$ cat src/rtl/pic_ram_arbiter.sv
// Picture RAM arbiter: shares one single-port RGB444 RAM between the VGA reader
// (absolute priority) and the image loader (leftover cycles only).
// RAM commands are registered; read data reaches the display 2+RAM_LAT cycles
// after the request.
// Optional build macro PIC_RAM_VBLANK_ONLY_EN: loader writes only during vblank.
module pic_ram_arbiter #(
  parameter int unsigned ADDR_W   = 17,
  parameter int unsigned DATA_W   = 12,
  parameter int unsigned RAM_LAT  = 1,
  parameter int unsigned MAX_WAIT = 1023
) (
  input  logic              clk,
  input  logic              rst_n,
  input  logic              disp_req,
  input  logic [ADDR_W-1:0] disp_addr,
  output logic [DATA_W-1:0] disp_data,
  output logic              disp_valid,
  input  logic              ld_req,
  input  logic [ADDR_W-1:0] ld_addr,
  input  logic [DATA_W-1:0] ld_wdata,
  output logic              ld_ack,
  output logic              ld_starve,
  input  logic              vblank,
  output logic [ADDR_W-1:0] ram_addr,
  output logic [DATA_W-1:0] ram_din,
  output logic              ram_we,
  input  logic [DATA_W-1:0] ram_dout
);

  localparam int unsigned WAIT_W = $clog2(MAX_WAIT + 1);
  localparam logic [WAIT_W-1:0] WAIT_MAX = WAIT_W'(MAX_WAIT);

  typedef enum logic [1:0] {
    StIdle,
    StDisp,
    StWrite
  } state_e;

  state_e            state_q;
  logic              ld_eligible;
  logic              grant_wr;
  logic [WAIT_W-1:0] wait_q;
  // Bit i set: a display read was issued i+1 cycles ago; the top bit marks
  // the cycle in which ram_dout carries that read's data.
  logic [RAM_LAT:0]  rd_pipe_q;

`ifdef PIC_RAM_VBLANK_ONLY_EN
  // Writes outside vblank would tear the displayed picture.
  always_comb ld_eligible = vblank;
`else
  logic unused_vblank;
  assign unused_vblank = vblank;
  always_comb ld_eligible = 1'b1;
`endif

  // Loader gets a cycle only when the display is idle; during its own ack
  // cycle ld_req is still the request just served, so it is ignored.
  always_comb begin
    grant_wr = 1'b0;
    if (!disp_req && ld_req && ld_eligible && (state_q != StWrite)) begin
      grant_wr = 1'b1;
    end
  end

  // Arbitration FSM with registered RAM command and ack outputs.
  always_ff @(posedge clk) begin
    if (!rst_n) begin
      state_q  <= StIdle;
      ram_addr <= '0;
      ram_din  <= '0;
      ram_we   <= 1'b0;
      ld_ack   <= 1'b0;
    end else begin
      ram_we <= grant_wr;
      ld_ack <= grant_wr;
      if (disp_req) begin
        state_q  <= StDisp;
        ram_addr <= disp_addr;
      end else if (grant_wr) begin
        state_q  <= StWrite;
        ram_addr <= ld_addr;
        ram_din  <= ld_wdata;
      end else begin
        state_q <= StIdle;
      end
    end
  end

  // Loader wait counter: counts unserved request cycles, saturating.
  always_ff @(posedge clk) begin
    if (!rst_n) begin
      wait_q <= '0;
    end else if (grant_wr) begin
      wait_q <= '0;
    end else if (ld_req && (wait_q != WAIT_MAX)) begin
      wait_q <= wait_q + 1'b1;
    end
  end

  assign ld_starve = (wait_q == WAIT_MAX);

  // Read-return pipeline; disp_data holds its value between valid beats.
  always_ff @(posedge clk) begin
    if (!rst_n) begin
      rd_pipe_q  <= '0;
      disp_valid <= 1'b0;
      disp_data  <= '0;
    end else begin
      if (RAM_LAT == 0) begin
        rd_pipe_q <= {RAM_LAT+1{disp_req}};
      end else begin
        rd_pipe_q <= {rd_pipe_q[RAM_LAT-1:0], disp_req};
      end
      disp_valid <= rd_pipe_q[RAM_LAT];
      if (rd_pipe_q[RAM_LAT]) begin
        disp_data <= ram_dout;
      end
    end
  end

endmodule

$ cat config.mk
export PLATFORM = ihp-sg13g2
export DESIGN_NAME = pic_ram_arbiter
export DESIGN_NICKNAME = d
export VERILOG_FILES = /design/src/rtl/pic_ram_arbiter.sv
export SDC_FILE = /design/constraint.sdc
export NUM_CORES = 1
export LEC_CHECK = 0
export BUFFER_PORTS_ARGS = -buffer_cell sg13g2_buf_2
export CAP_MARGIN = 40
export CORE_UTILIZATION = 45
export DETAILED_ROUTE_END_ITERATION = 7
export PLACE_DENSITY = 0.77
export SETUP_SLACK_MARGIN = 0.2
export SYNTH_ARGS = -nofsm -noshare
export SYNTH_HDL_FRONTEND = slang
export SYNTH_SLANG_ARGS = --single-unit
$ cat constraint.sdc
create_clock -name clk -period 1 [get_ports clk]
set_input_delay 0.1 -clock clk [delete_from_list [all_inputs] [get_ports clk]]
set_output_delay 0.1 -clock clk [all_outputs]
set_load 0.005 [all_outputs]
== Word level (Yosys, flattened, before mapping) ==
Index checks and enable logic that the tools add are counted.

* Equal/unequal tests: 3
* Mux-type cells: 5
* Multipliers: 0
* Magnitude comparators: 0
* Add/sub/neg operators: 1
* Reductions and logical operators: 8
* Bitwise gates (word level): 2
* Shifts and indexed selects: 0
* Divide/modulo/power cells: 0

{| class="wikitable"
|+ Operators with widths
! operator !! number
|-
| $mux 17 || 2
|-
| $add 10x1->10 const B || 1
|-
| $eq 10x10->1 const B || 1
|-
| $ne 10x10->1 const B || 1
|-
| $reduce_or 2->1 || 2
|-
| $logic_and 1x1->1 || 3
|-
| $mux 1 || 2
|-
| $mux 2 || 1
|-
| $ne 2x2->1 const B || 1
|-
| $not 1->1 || 2
|-
| $reduce_and 2->1 || 1
|-
| $reduce_bool 2->1 || 1
|-
| $logic_not 1->1 || 1
|}

* Memory bits (read-only): 0
* Memory bits (writable): 0
* Latch bits: 0
* Output and inout port bits: 45
* Register bits: 57
* Memories kept: 0
* Input port bits: 63

== Logic depth before layout (Yosys ltp) ==
Gate-level depths: netlist of the first run.

* Depth after elaboration: 6
* Mapped depth: 5
* Mapped depth without buffers: 4

== Worst setup path before layout of the first run ==
No wires, ideal clock.

* Kind: reg2reg
* Start point: register, netlist name rd_pipe_q[0]
* End point: register ram_addr[10]
* Setup time: 117 ps
* Buffers on the path: 1
* Arrival time: 815 ps
* Slack: 68 ps
* Stages on the path, launching flop included: 6
* Cell sequence: dfrbpq_1 > nand2b_1 > a21oi_2 > buf_8 > mux2_1 > and2_1

{| class="wikitable"
|+ RTL lines
! item !! line !! RTL
|-
| end signal: assignment || 78 || <nowiki>ram_addr <= disp_addr;</nowiki>
|-
| end signal: assignment || 81 || <nowiki>ram_addr <= ld_addr;</nowiki>
|-
| end: declaration || 24 || <nowiki>output logic [ADDR_W-1:0] ram_addr,</nowiki>
|}

== Worst setup path after layout of the first run ==
* Start point: register wait_q[9]
* End point: output ld_starve

* Longest elaborated chain between the ends: 1

{| class="wikitable"
|+ RTL lines
! item !! line !! RTL
|-
| start: declaration || 42 || <nowiki>logic [WAIT_W-1:0] wait_q;</nowiki>
|-
| start signal: assignment || 96 || <nowiki>wait_q <= wait_q + 1'b1;</nowiki>
|-
| $eq 10x10->1 || 100 || <nowiki>assign ld_starve = (wait_q == WAIT_MAX);</nowiki>
|-
| end: declaration || 22 || <nowiki>output logic ld_starve,</nowiki>
|}

No other way between the ends.

==> flow_summary.json, run 1 <==
{
  "ys.warnings.count": 1,
  "postLayoutCoreUtil": 0.6606,
  "grt-ovfl-total": 0,
  "grt_start_max_net_pins": 9,
  "finalWeightedCongestion": 0.5383,
  "worstReg2RegStart": "wait_q[9]",
  "synthesis.area_sq_mm": 0.004839,
  "clock_latency_ns": 0.23,
  "syn2layout_area_growth_pct": 43.79,
  "path_clk_slew_ns": 0.05,
  "detailroute.wirelength.metal3_um": 4221,
  "final-hold-violation-count": 0,
  "commonest_cells_after_routing_fill_and_taps_aside": "buf_2, mux2_1, tiehi",
  "grt.total_usage": 0.06764,
  "setup_repair_after_global_routing_missed_its_margin": "yes",
  "synthesis.instances": 225,
  "tritoncts": "built",
  "status": "complete, no violations",
  "initial_core_util": 0.4594,
  "totalWireLength_um": 9483,
  "hold_path_startpoint": "disp_req",
  "maximum_operating_frequency_mhz": 1040,
  "hold_path_end": "rd_pipe_q[0]",
  "dieWidth_um": 138.7,
  "stdcell_area_sq_mm": 0.006958,
  "initialDrtViolationCount": 65,
  "dp.cells": 396,
  "die-height_um": 138.7,
  "antenna_found_initial": 0,
  "tapcell.inserted": 0,
  "layout.cells.most_common": "buf_2",
  "highest_fanout_seen_on_the_critical_path": 6,
  "number_of_diodes": 0,
  "place.port_buffers": 106,
  "wire_length_of_the_first_global_routing_pass_um": 14700,
  "drc": 0,
  "post-dp-hpwl_um": 7514,
  "timing.rr.end": "wait_q[1]",
  "worst_hold_path_type": "input port to register",
  "crit_arrival_ns": 0.86,
  "synthesis.area_per_instance_sq_um": 21.51,
  "wl_metal4_um": 82,
  "static-leakage-power_nw": 274.6,
  "routed_via_count": 2064,
  "first_pass_iters": 4,
  "final.period_utilization": 0.9614,
  "postPlaceCellArea_sq_mm": 0.006330,
  "setup-violations-final": 0,
  "io_pins": 108,
  "grt_pass1_vias": 2299,
  "highest_ir_drop_seen_on_vdd_v": 0.006609,
  "drt-vias-per-instance": 4.800,
  "finalHoldWorstSlack_ns": 0.05144,
  "wl_per_cell_um": 22.05,
  "worstMarginPinSlew_ns": 0.1518,
  "cts_sinks": 56,
  "reg2reg_setup_slack_ns": 0.07,
  "clock_tree.root_cell": "buf_4",
  "die_area_sq_mm": 0.01924,
  "fp-row-count": 27,
  "finClkSkew_ns": 0.003114,
  "finalNonFillerCells": 430,
  "drv.max_cap_violation_count": 0,
  "cts_hold_buf": 0,
  "cts_buffers": 9,
  "reg2regPathDepth": 6,
  "count_of_state_elements_after_synthesis": 56,
  "slew_headroom": 0.9395,
  "postRouteAntennaNets": 0,
  "layout-drive-gt1-share": 0.3837,
  "totalNegativeSetupSlack_ns": 0,
  "finish.net_count": 489,
  "sequential_area_share_after_synthesis": 0.5669,
  "power-per-cell-area_mw_per_mm2": 655.3,
  "required_time_of_the_critical_path_ns": 0.90,
  "design.core.area_sq_mm": 0.01053,
  "endpoint_kind": "primary output",
  "fin_crit_ns": 0.9614,
  "cts-root-to-sink-buffers": 2,
  "wire_length_on_metal2_um": 5178,
  "crit_path_start_kind": "register",
  "number_of_max_fanout_violations_in_the_final_report": 0,
  "min_path_cells": 2,
  "crit_type": "register to primary output",
  "htreeDepth": 3,
  "ys_types": 25,
  "final_max_slew_viol_count": 0
}
## critical path, stage by stage (launching register included)
cell and delay [ns]:
dfrbpq_1 0.24, nand4_1 0.13, nor3_2 0.14, buf_2 0.11
## per-stage QoR
stage	power [W]	worst slack, ns
after floorplan	0.003461	0.07658
after global placement	0.003660	0.09284
after detailed placement	0.003671	0.01963
after CTS	0.004577	0.02875
after global routing	0.004720	-0.04096
final	0.004560	0.03862
## worst max path at each step
stage          depth (start not counted)  slack, ns            to          from
6_report                               3       0.04     ld_starve     wait_q[9]
3_5_place_dp                           4       0.02     wait_q[8]     wait_q[6]
3_3_place_gp                           5       0.09     wait_q[6]     wait_q[0]
5_1_grt                                3      -0.04     ld_starve     wait_q[5]
4_1_cts                                3       0.03     ld_starve     wait_q[6]
2_1_floorplan                          5       0.08  ram_addr[10]  rd_pipe_q[0]
## cells in the mapped netlist (all sizes together)
cell type	n	share of area
and2	46	0.086
inv	2	0.0022
and4	2	0.0060
and3	3	0.0079
tiehi	1	0.0015
a21oi	5	0.012
nand3	2	0.0037
nor2b	2	0.0037
nor4	1	0.0022
nor3	10	0.020
buf	12	0.025
nand2b	2	0.0037
nor2	12	0.019
xnor2	1	0.0030
mux2	59	0.22
nand4	3	0.0067
o21ai	1	0.0019
dfrbpq	56	0.57
nand2	5	0.0075
## kinds of logic after synthesis
kind of cell,synth area share
multiplexers,0.2212
XOR/XNOR,0.003000
flip-flops,0.5669
other,0.001500
buffers and inverters,0.02700
AO/OA/AOI/OAI,0.01350
AND/OR/NAND/NOR,0.1669
## cell type report
type                            count  area [sq um]
Inverter                            2         10.89
Fill cell                         511          3574
Timing Repair Buffer              147          1586
Clock buffer                       15         174.2
Multi-Input combinational cell    154          2021
Sequential cell                    56          2760
Tie cell                           56         406.4
## registers in the layout (all words and copies together) (netlist names)
| register | count |
|---|---|
| disp_data | 12 |
| disp_valid | 1 |
| ram_addr | 17 |
| ram_din | 12 |
| ram_we | 1 |
| rd_pipe_q | 2 |
| state_q | 1 |
| wait_q | 10 |
## power breakdown
| group | switching, W | internal, W |
|---|---|---|
| clock | 0.000466 | 0.000399 |
| combinational | 0.000183 | 0.000336 |
| sequential | 0.0000348 | 0.00314 |
## layer usage
metal | GRT usage | share of wire
Metal4 | 0.001702 | 0.0086
Metal3 | 0.1077 | 0.45
Metal5 | 0 | 0
Metal2 | 0.1689 | 0.55
## repair_timing
action | 4_1_cts | 5_1_grt
setup buffers | 16 | 3
endpoints found under the setup margin | 46 | 42
resized for setup | 27 | 24
pin swaps | 6 | 8
No activity file was read; power rests on OpenSTA's default activity.
==> run 2: changes to the inputs <==
CELL_PAD_IN_SITES_DETAIL_PLACEMENT = 0   (was unset)
CELL_PAD_IN_SITES_GLOBAL_PLACEMENT = 1   (was unset)
CORE_UTILIZATION = 36   (was 45)
PLACE_DENSITY = unset   (was 0.77)
PLACE_DENSITY_LB_ADDON = 0.1   (was unset)
SETUP_SLACK_MARGIN = unset   (was 0.2)
==> flow_summary.json, run 2 (synthesized netlist as in run 1, its figures left out) <==
{
  "fillCellCount": 789,
  "commonest_cells_after_routing_fill_and_taps_aside": "buf_2, mux2_1, tiehi",
  "required_time_of_the_critical_path_ns": 0.90,
  "grt_start_max_net_pins": 9,
  "place.port_buffers": 106,
  "initialDrtViolationCount": 94,
  "setup_repair_after_global_routing_missed_its_margin": "yes",
  "detailroute.wirelength.metal3_um": 4178,
  "setup-violations-final": 0,
  "io_pins": 108,
  "final-hold-violation-count": 0,
  "grt_pass1_vias": 2182,
  "status": "complete, no violations",
  "endpoint_kind": "primary output",
  "routed_via_count": 1962,
  "clock_latency_ns": 0.23,
  "hold_path_startpoint": "rst_n",
  "grt-ovfl-total": 0,
  "largest_registers": "ram_addr: 17 flops, disp_data: 12 flops, ram_din: 12 flops",
  "cts-root-to-sink-buffers": 2,
  "multi_input_area_sq_mm": 0.001969,
  "cts_buffers": 9,
  "worstReg2RegStart": "wait_q[1]",
  "finalNonFillerCells": 407,
  "min_path_cells": 2,
  "dieWidth_um": 150.9,
  "cts_sinks": 56,
  "design.core.area_sq_mm": 0.01312,
  "crit_type": "register to primary output",
  "drt-vias-per-instance": 4.821,
  "syn2layout_area_growth_pct": 34.05,
  "finalWeightedCongestion": 0.4901,
  "highest_ir_drop_seen_on_vdd_v": 0.006280,
  "fin_crit_ns": 0.9540,
  "totalWireLength_um": 9420,
  "maximum_operating_frequency_mhz": 1048,
  "layout-drive-gt1-share": 0.3342,
  "static-leakage-power_nw": 443.7,
  "tapcell.inserted": 0,
  "number_of_diodes": 0,
  "wire_length_on_metal2_um": 5189,
  "dp.cells": 398,
  "worstMarginPinSlew_ns": 0.2680,
  "hold_path_end": "ram_addr[0]",
  "register_with_the_highest_flop_count": "ram_addr",
  "final_max_slew_viol_count": 0,
  "first_pass_iters": 4,
  "wire_length_of_the_first_global_routing_pass_um": 13900,
  "finClkSkew_ns": 0.003789,
  "antenna_found_initial": 0,
  "sequential_cell_area_sq_mm": 0.002752,
  "path_clk_slew_ns": 0.05,
  "power-per-cell-area_mw_per_mm2": 680.5,
  "finalHoldWorstSlack_ns": 0.08339,
  "die-height_um": 150.9,
  "wl_metal4_um": 52,
  "wl_per_cell_um": 23.14,
  "detailedPlace.worstSlack_ns": 0.02122,
  "grt.total_usage": 0.05517,
  "finish.net_count": 472,
  "post-dp-hpwl_um": 7609,
  "die_area_sq_mm": 0.02278,
  "initial_core_util": 0.3689,
  "postLayoutCoreUtil": 0.4945,
  "tritoncts": "built",
  "drc": 0,
  "crit_path_start_kind": "register",
  "layout.cells.most_common": "buf_2",
  "worst_hold_path_type": "input port to register",
  "largest_reg_flops": 17,
  "highest_fanout_seen_on_the_critical_path": 5,
  "clock_tree.root_cell": "buf_4",
  "htreeDepth": 3,
  "number_of_max_fanout_violations_in_the_final_report": 0,
  "cts_hold_buf": 0,
  "timing.rr.end": "wait_q[6]",
  "crit_arrival_ns": 0.85,
  "final.period_utilization": 0.9540,
  "postRouteAntennaNets": 0,
  "reg2reg_setup_slack_ns": 0.08,
  "fp-row-count": 30,
  "postLayoutSetupSlackWorst_ns": 0.04602,
  "reg2regPathDepth": 5,
  "drv.max_cap_violation_count": 0,
  "slew_headroom": 0.8931
}
[run 2: cell types whose count changed in the layout (fill, tap and decap cells not counted), sizes merged]
| cell | before | now |
|---|---|---|
| buf | 162 | 139 |
[run 2: final cells by class]
type	instances	area share
Timing Repair Buffer	130	0.1877
Sequential cell	56	0.4243
Tie cell	56	0.06266
Multi-Input combinational cell	154	0.3035
Clock buffer	9	0.02014
Inverter	2	0.001678
[run 2: worst max-delay path: stages, from the launching register on]
cell	delay, ns
dfrbpq_2	0.21
nand4_1	0.17
nor3_2	0.14
buf_2	0.11
[run 2: timing repair]
item / in CTS / in global routing
endpoints found under the setup margin: 1 / 16
pin swaps: 2 / 3
resized for setup: 1 / 9
setup buffers: 1 / 1
[run 2: metal layers]
metal	GRT usage	vias up	share of wire
Metal2	0.1362	832	0.55
Metal5	0	-	0
Metal3	0.08953	9	0.44
Metal1	-	1121	-
Metal4	0	0	0.0055
[run 2: through the flow]
| stage | setup TNS [ns] | instance area [sq um] | total power (W) |
|---|---|---|---|
| finish | 0 | 6486 | 0.004414 |
| floorplan | 0 | 5238 | 0.003457 |
| global placement | 0 | 6312 | 0.003663 |
| CTS | 0 | 6443 | 0.004456 |
| detailed placement | 0 | 6312 | 0.003666 |
| global route | -0.04475 | 6486 | 0.004592 |
[run 2: report_power, final]
part,internal (W),switching [W]
Sequential,0.00314,0.0000323
Combinational,0.000284,0.000169
Clock,0.000332,0.000457
Total,0.00375,0.000659
[run 2: how the worst max path moves through the flow]
stage,start,end,slack (ns),depth (start not counted)
after global routing,wait_q[6],ld_starve,-0.04,3
final,wait_q[6],ld_starve,0.05,3
after CTS,wait_q[5],ld_starve,0.01,3
after floorplan,rd_pipe_q[0],ram_addr[10],0.07,5
after detailed placement,rd_pipe_q[0],ram_addr[7],0.02,5
after global placement,disp_req,wait_q[2],0.02,5
==> run 3: changes to the inputs <==
BUFFER_PORTS_ARGS = unset   (was -buffer_cell sg13g2_buf_2)
CAP_MARGIN = 20   (was 40)
CORE_UTILIZATION = 44   (was 36)
DONT_BUFFER_PORTS = 1   (was unset)
==> flow_summary.json, run 3 (synthesized netlist as in run 1, its figures left out) <==
{
  "status": "finished with violations",
  "violations": "fanout limit",
  "critPathMaxStageDelay_ns": 0.20,
  "die-height_um": 139.9,
  "cts-root-to-sink-buffers": 2,
  "crit_path_start_kind": "register",
  "finalNonFillerCells": 304,
  "totalWireLength_um": 8264,
  "static-leakage-power_nw": 339.5,
  "topRoutingLayerUsed": "Metal4",
  "timing.critical_path.buf_inv": 1,
  "initial_core_util": 0.4552,
  "grt_start_max_net_pins": 48,
  "io_pins": 108,
  "grt-ovfl-total": 0,
  "place.port_buffers": 0,
  "crit_path_cell_trace": "nand4_1 > nor3_2 > buf_1",
  "largest_reg_flops": 17,
  "highest_fanout_seen_on_the_critical_path": 2,
  "number_of_diodes": 0,
  "tapcell.inserted": 0,
  "wl_metal4_um": 60,
  "hold_path_startpoint": "ld_req",
  "setup_repair_after_global_routing_missed_its_margin": "yes",
  "wire_length_of_the_first_global_routing_pass_um": 12280,
  "final-hold-violation-count": 0,
  "clock_latency_ns": 0.23,
  "cp_top_family": "simple AND/OR/NAND/NOR gates",
  "cp.depth": 3,
  "initialDrtViolationCount": 58,
  "finalHoldWorstSlack_ns": 0.03514,
  "postRouteAntennaNets": 0,
  "sequential_cell_area_sq_mm": 0.002743,
  "dp.cells": 287,
  "maximum_operating_frequency_mhz": 1049,
  "endpoint_kind": "primary output",
  "reg2regPathDepth": 5,
  "wire_length_on_metal2_um": 4371,
  "startpoint": "wait_q[3]",
  "worstMarginPinSlew_ns": 0.4832,
  "multi_input_area_sq_mm": 0.001965,
  "clock_tree.root_cell": "buf_4",
  "largest_registers": "ram_addr: 17 flops, disp_data: 12 flops, ram_din: 12 flops",
  "worstReg2RegStart": "wait_q[3]",
  "fp-row-count": 27,
  "finClkSkew_ns": 0.003216,
  "grt_pass1_vias": 1767,
  "die_area_sq_mm": 0.01956,
  "drt-vias-per-instance": 5.313,
  "dieWidth_um": 139.9,
  "antenna_found_initial": 0,
  "power-per-cell-area_mw_per_mm2": 765.0,
  "required_time_of_the_critical_path_ns": 0.90,
  "cts_buffers": 9,
  "number_of_max_fanout_violations_in_the_final_report": 2,
  "totalNegativeSetupSlack_ns": 0,
  "critPathSlowestCell": "dfrbpq_1",
  "grt.total_usage": 0.05790,
  "design.core.area_sq_mm": 0.01063,
  "highest_ir_drop_seen_on_vdd_v": 0.005436,
  "detailroute.wirelength.metal3_um": 3831,
  "finalWeightedCongestion": 0.5022,
  "wl_per_cell_um": 27.18,
  "register_with_the_highest_flop_count": "ram_addr",
  "setup-violations-final": 0,
  "slew_headroom": 0.8073,
  "crit_type": "register to primary output",
  "routed_via_count": 1615,
  "drv.max_cap_violation_count": 0,
  "worst_hold_path_type": "input port to register",
  "layout-drive-gt1-share": 0.06908,
  "htreeDepth": 3,
  "crit_arrival_ns": 0.85,
  "path_clk_slew_ns": 0.05,
  "tritoncts": "built",
  "fin_crit_ns": 0.9537,
  "final_max_slew_viol_count": 0,
  "layout.cells.most_common": "mux2_1",
  "final.period_utilization": 0.9537,
  "first_pass_iters": 4,
  "drc": 0,
  "post-dp-hpwl_um": 6260,
  "fillCellCount": 604,
  "finish.net_count": 369,
  "cts_sinks": 56,
  "syn2layout_area_growth_pct": 14.96,
  "commonest_cells_after_routing_fill_and_taps_aside": "mux2_1, dfrbpq_1, tiehi",
  "min_path_cells": 3
}
## run 3: metrics by stage
step / setup slack (ns) / total power, W / util / cell area [sq um]
after floorplan: 0.06817 / 0.003457 / - / 5238
after global placement: 0.05508 / 0.003493 / 0.4992 / 5307
after detailed placement: 0.02324 / 0.003495 / 0.4992 / 5307
after CTS: 0.002305 / 0.004276 / 0.5190 / 5518
after global routing: -0.02626 / 0.004411 / 0.5233 / 5563
final: 0.04635 / 0.004255 / 0.5233 / 5563
## run 3: area by class of cell
cell class / instances / area share
multi-input cells: 154 / 0.3532
flip-flops and latches: 56 / 0.4932
tie cells: 56 / 0.07306
clock buffers: 9 / 0.02348
repair buffers: 27 / 0.05512
inverters: 2 / 0.001957
## run 3: timing repair
action / CTS / global route
hold buffers: 4 / 2
gates resized for setup: 1 / 3
hold endpoints to repair: 47 / 26
setup buffers: 1 / 1
setup endpoints to repair: 1 / 9
pin swaps: 2 / 3
## run 3: worst paths after layout
path,endpoint,slack (ns)
setup / recovery,ld_starve,0.05
hold reg to reg,wait_q[2],0.33
setup reg to reg,wait_q[8],0.05
hold / removal,wait_q[0],0.04
## run 3: worst min-delay path: cells and delay by family
| family | cells | cell delay [ns] |
|---|---|---|
| and+or+nand+nor | 3 | 0.13 |
## run 3: power breakdown
group / internal (W) / switching (W)
logic: 0.000185 / 0.000109
clock network: 0.000332 / 0.000442
registers: 0.00314 / 0.0000493
## run 3: metal layers
metal   up-vias  GRT usage
Metal5        -          0
Metal4        0          0
Metal3       12    0.09454
Metal2      684     0.1426
Metal1      919          -
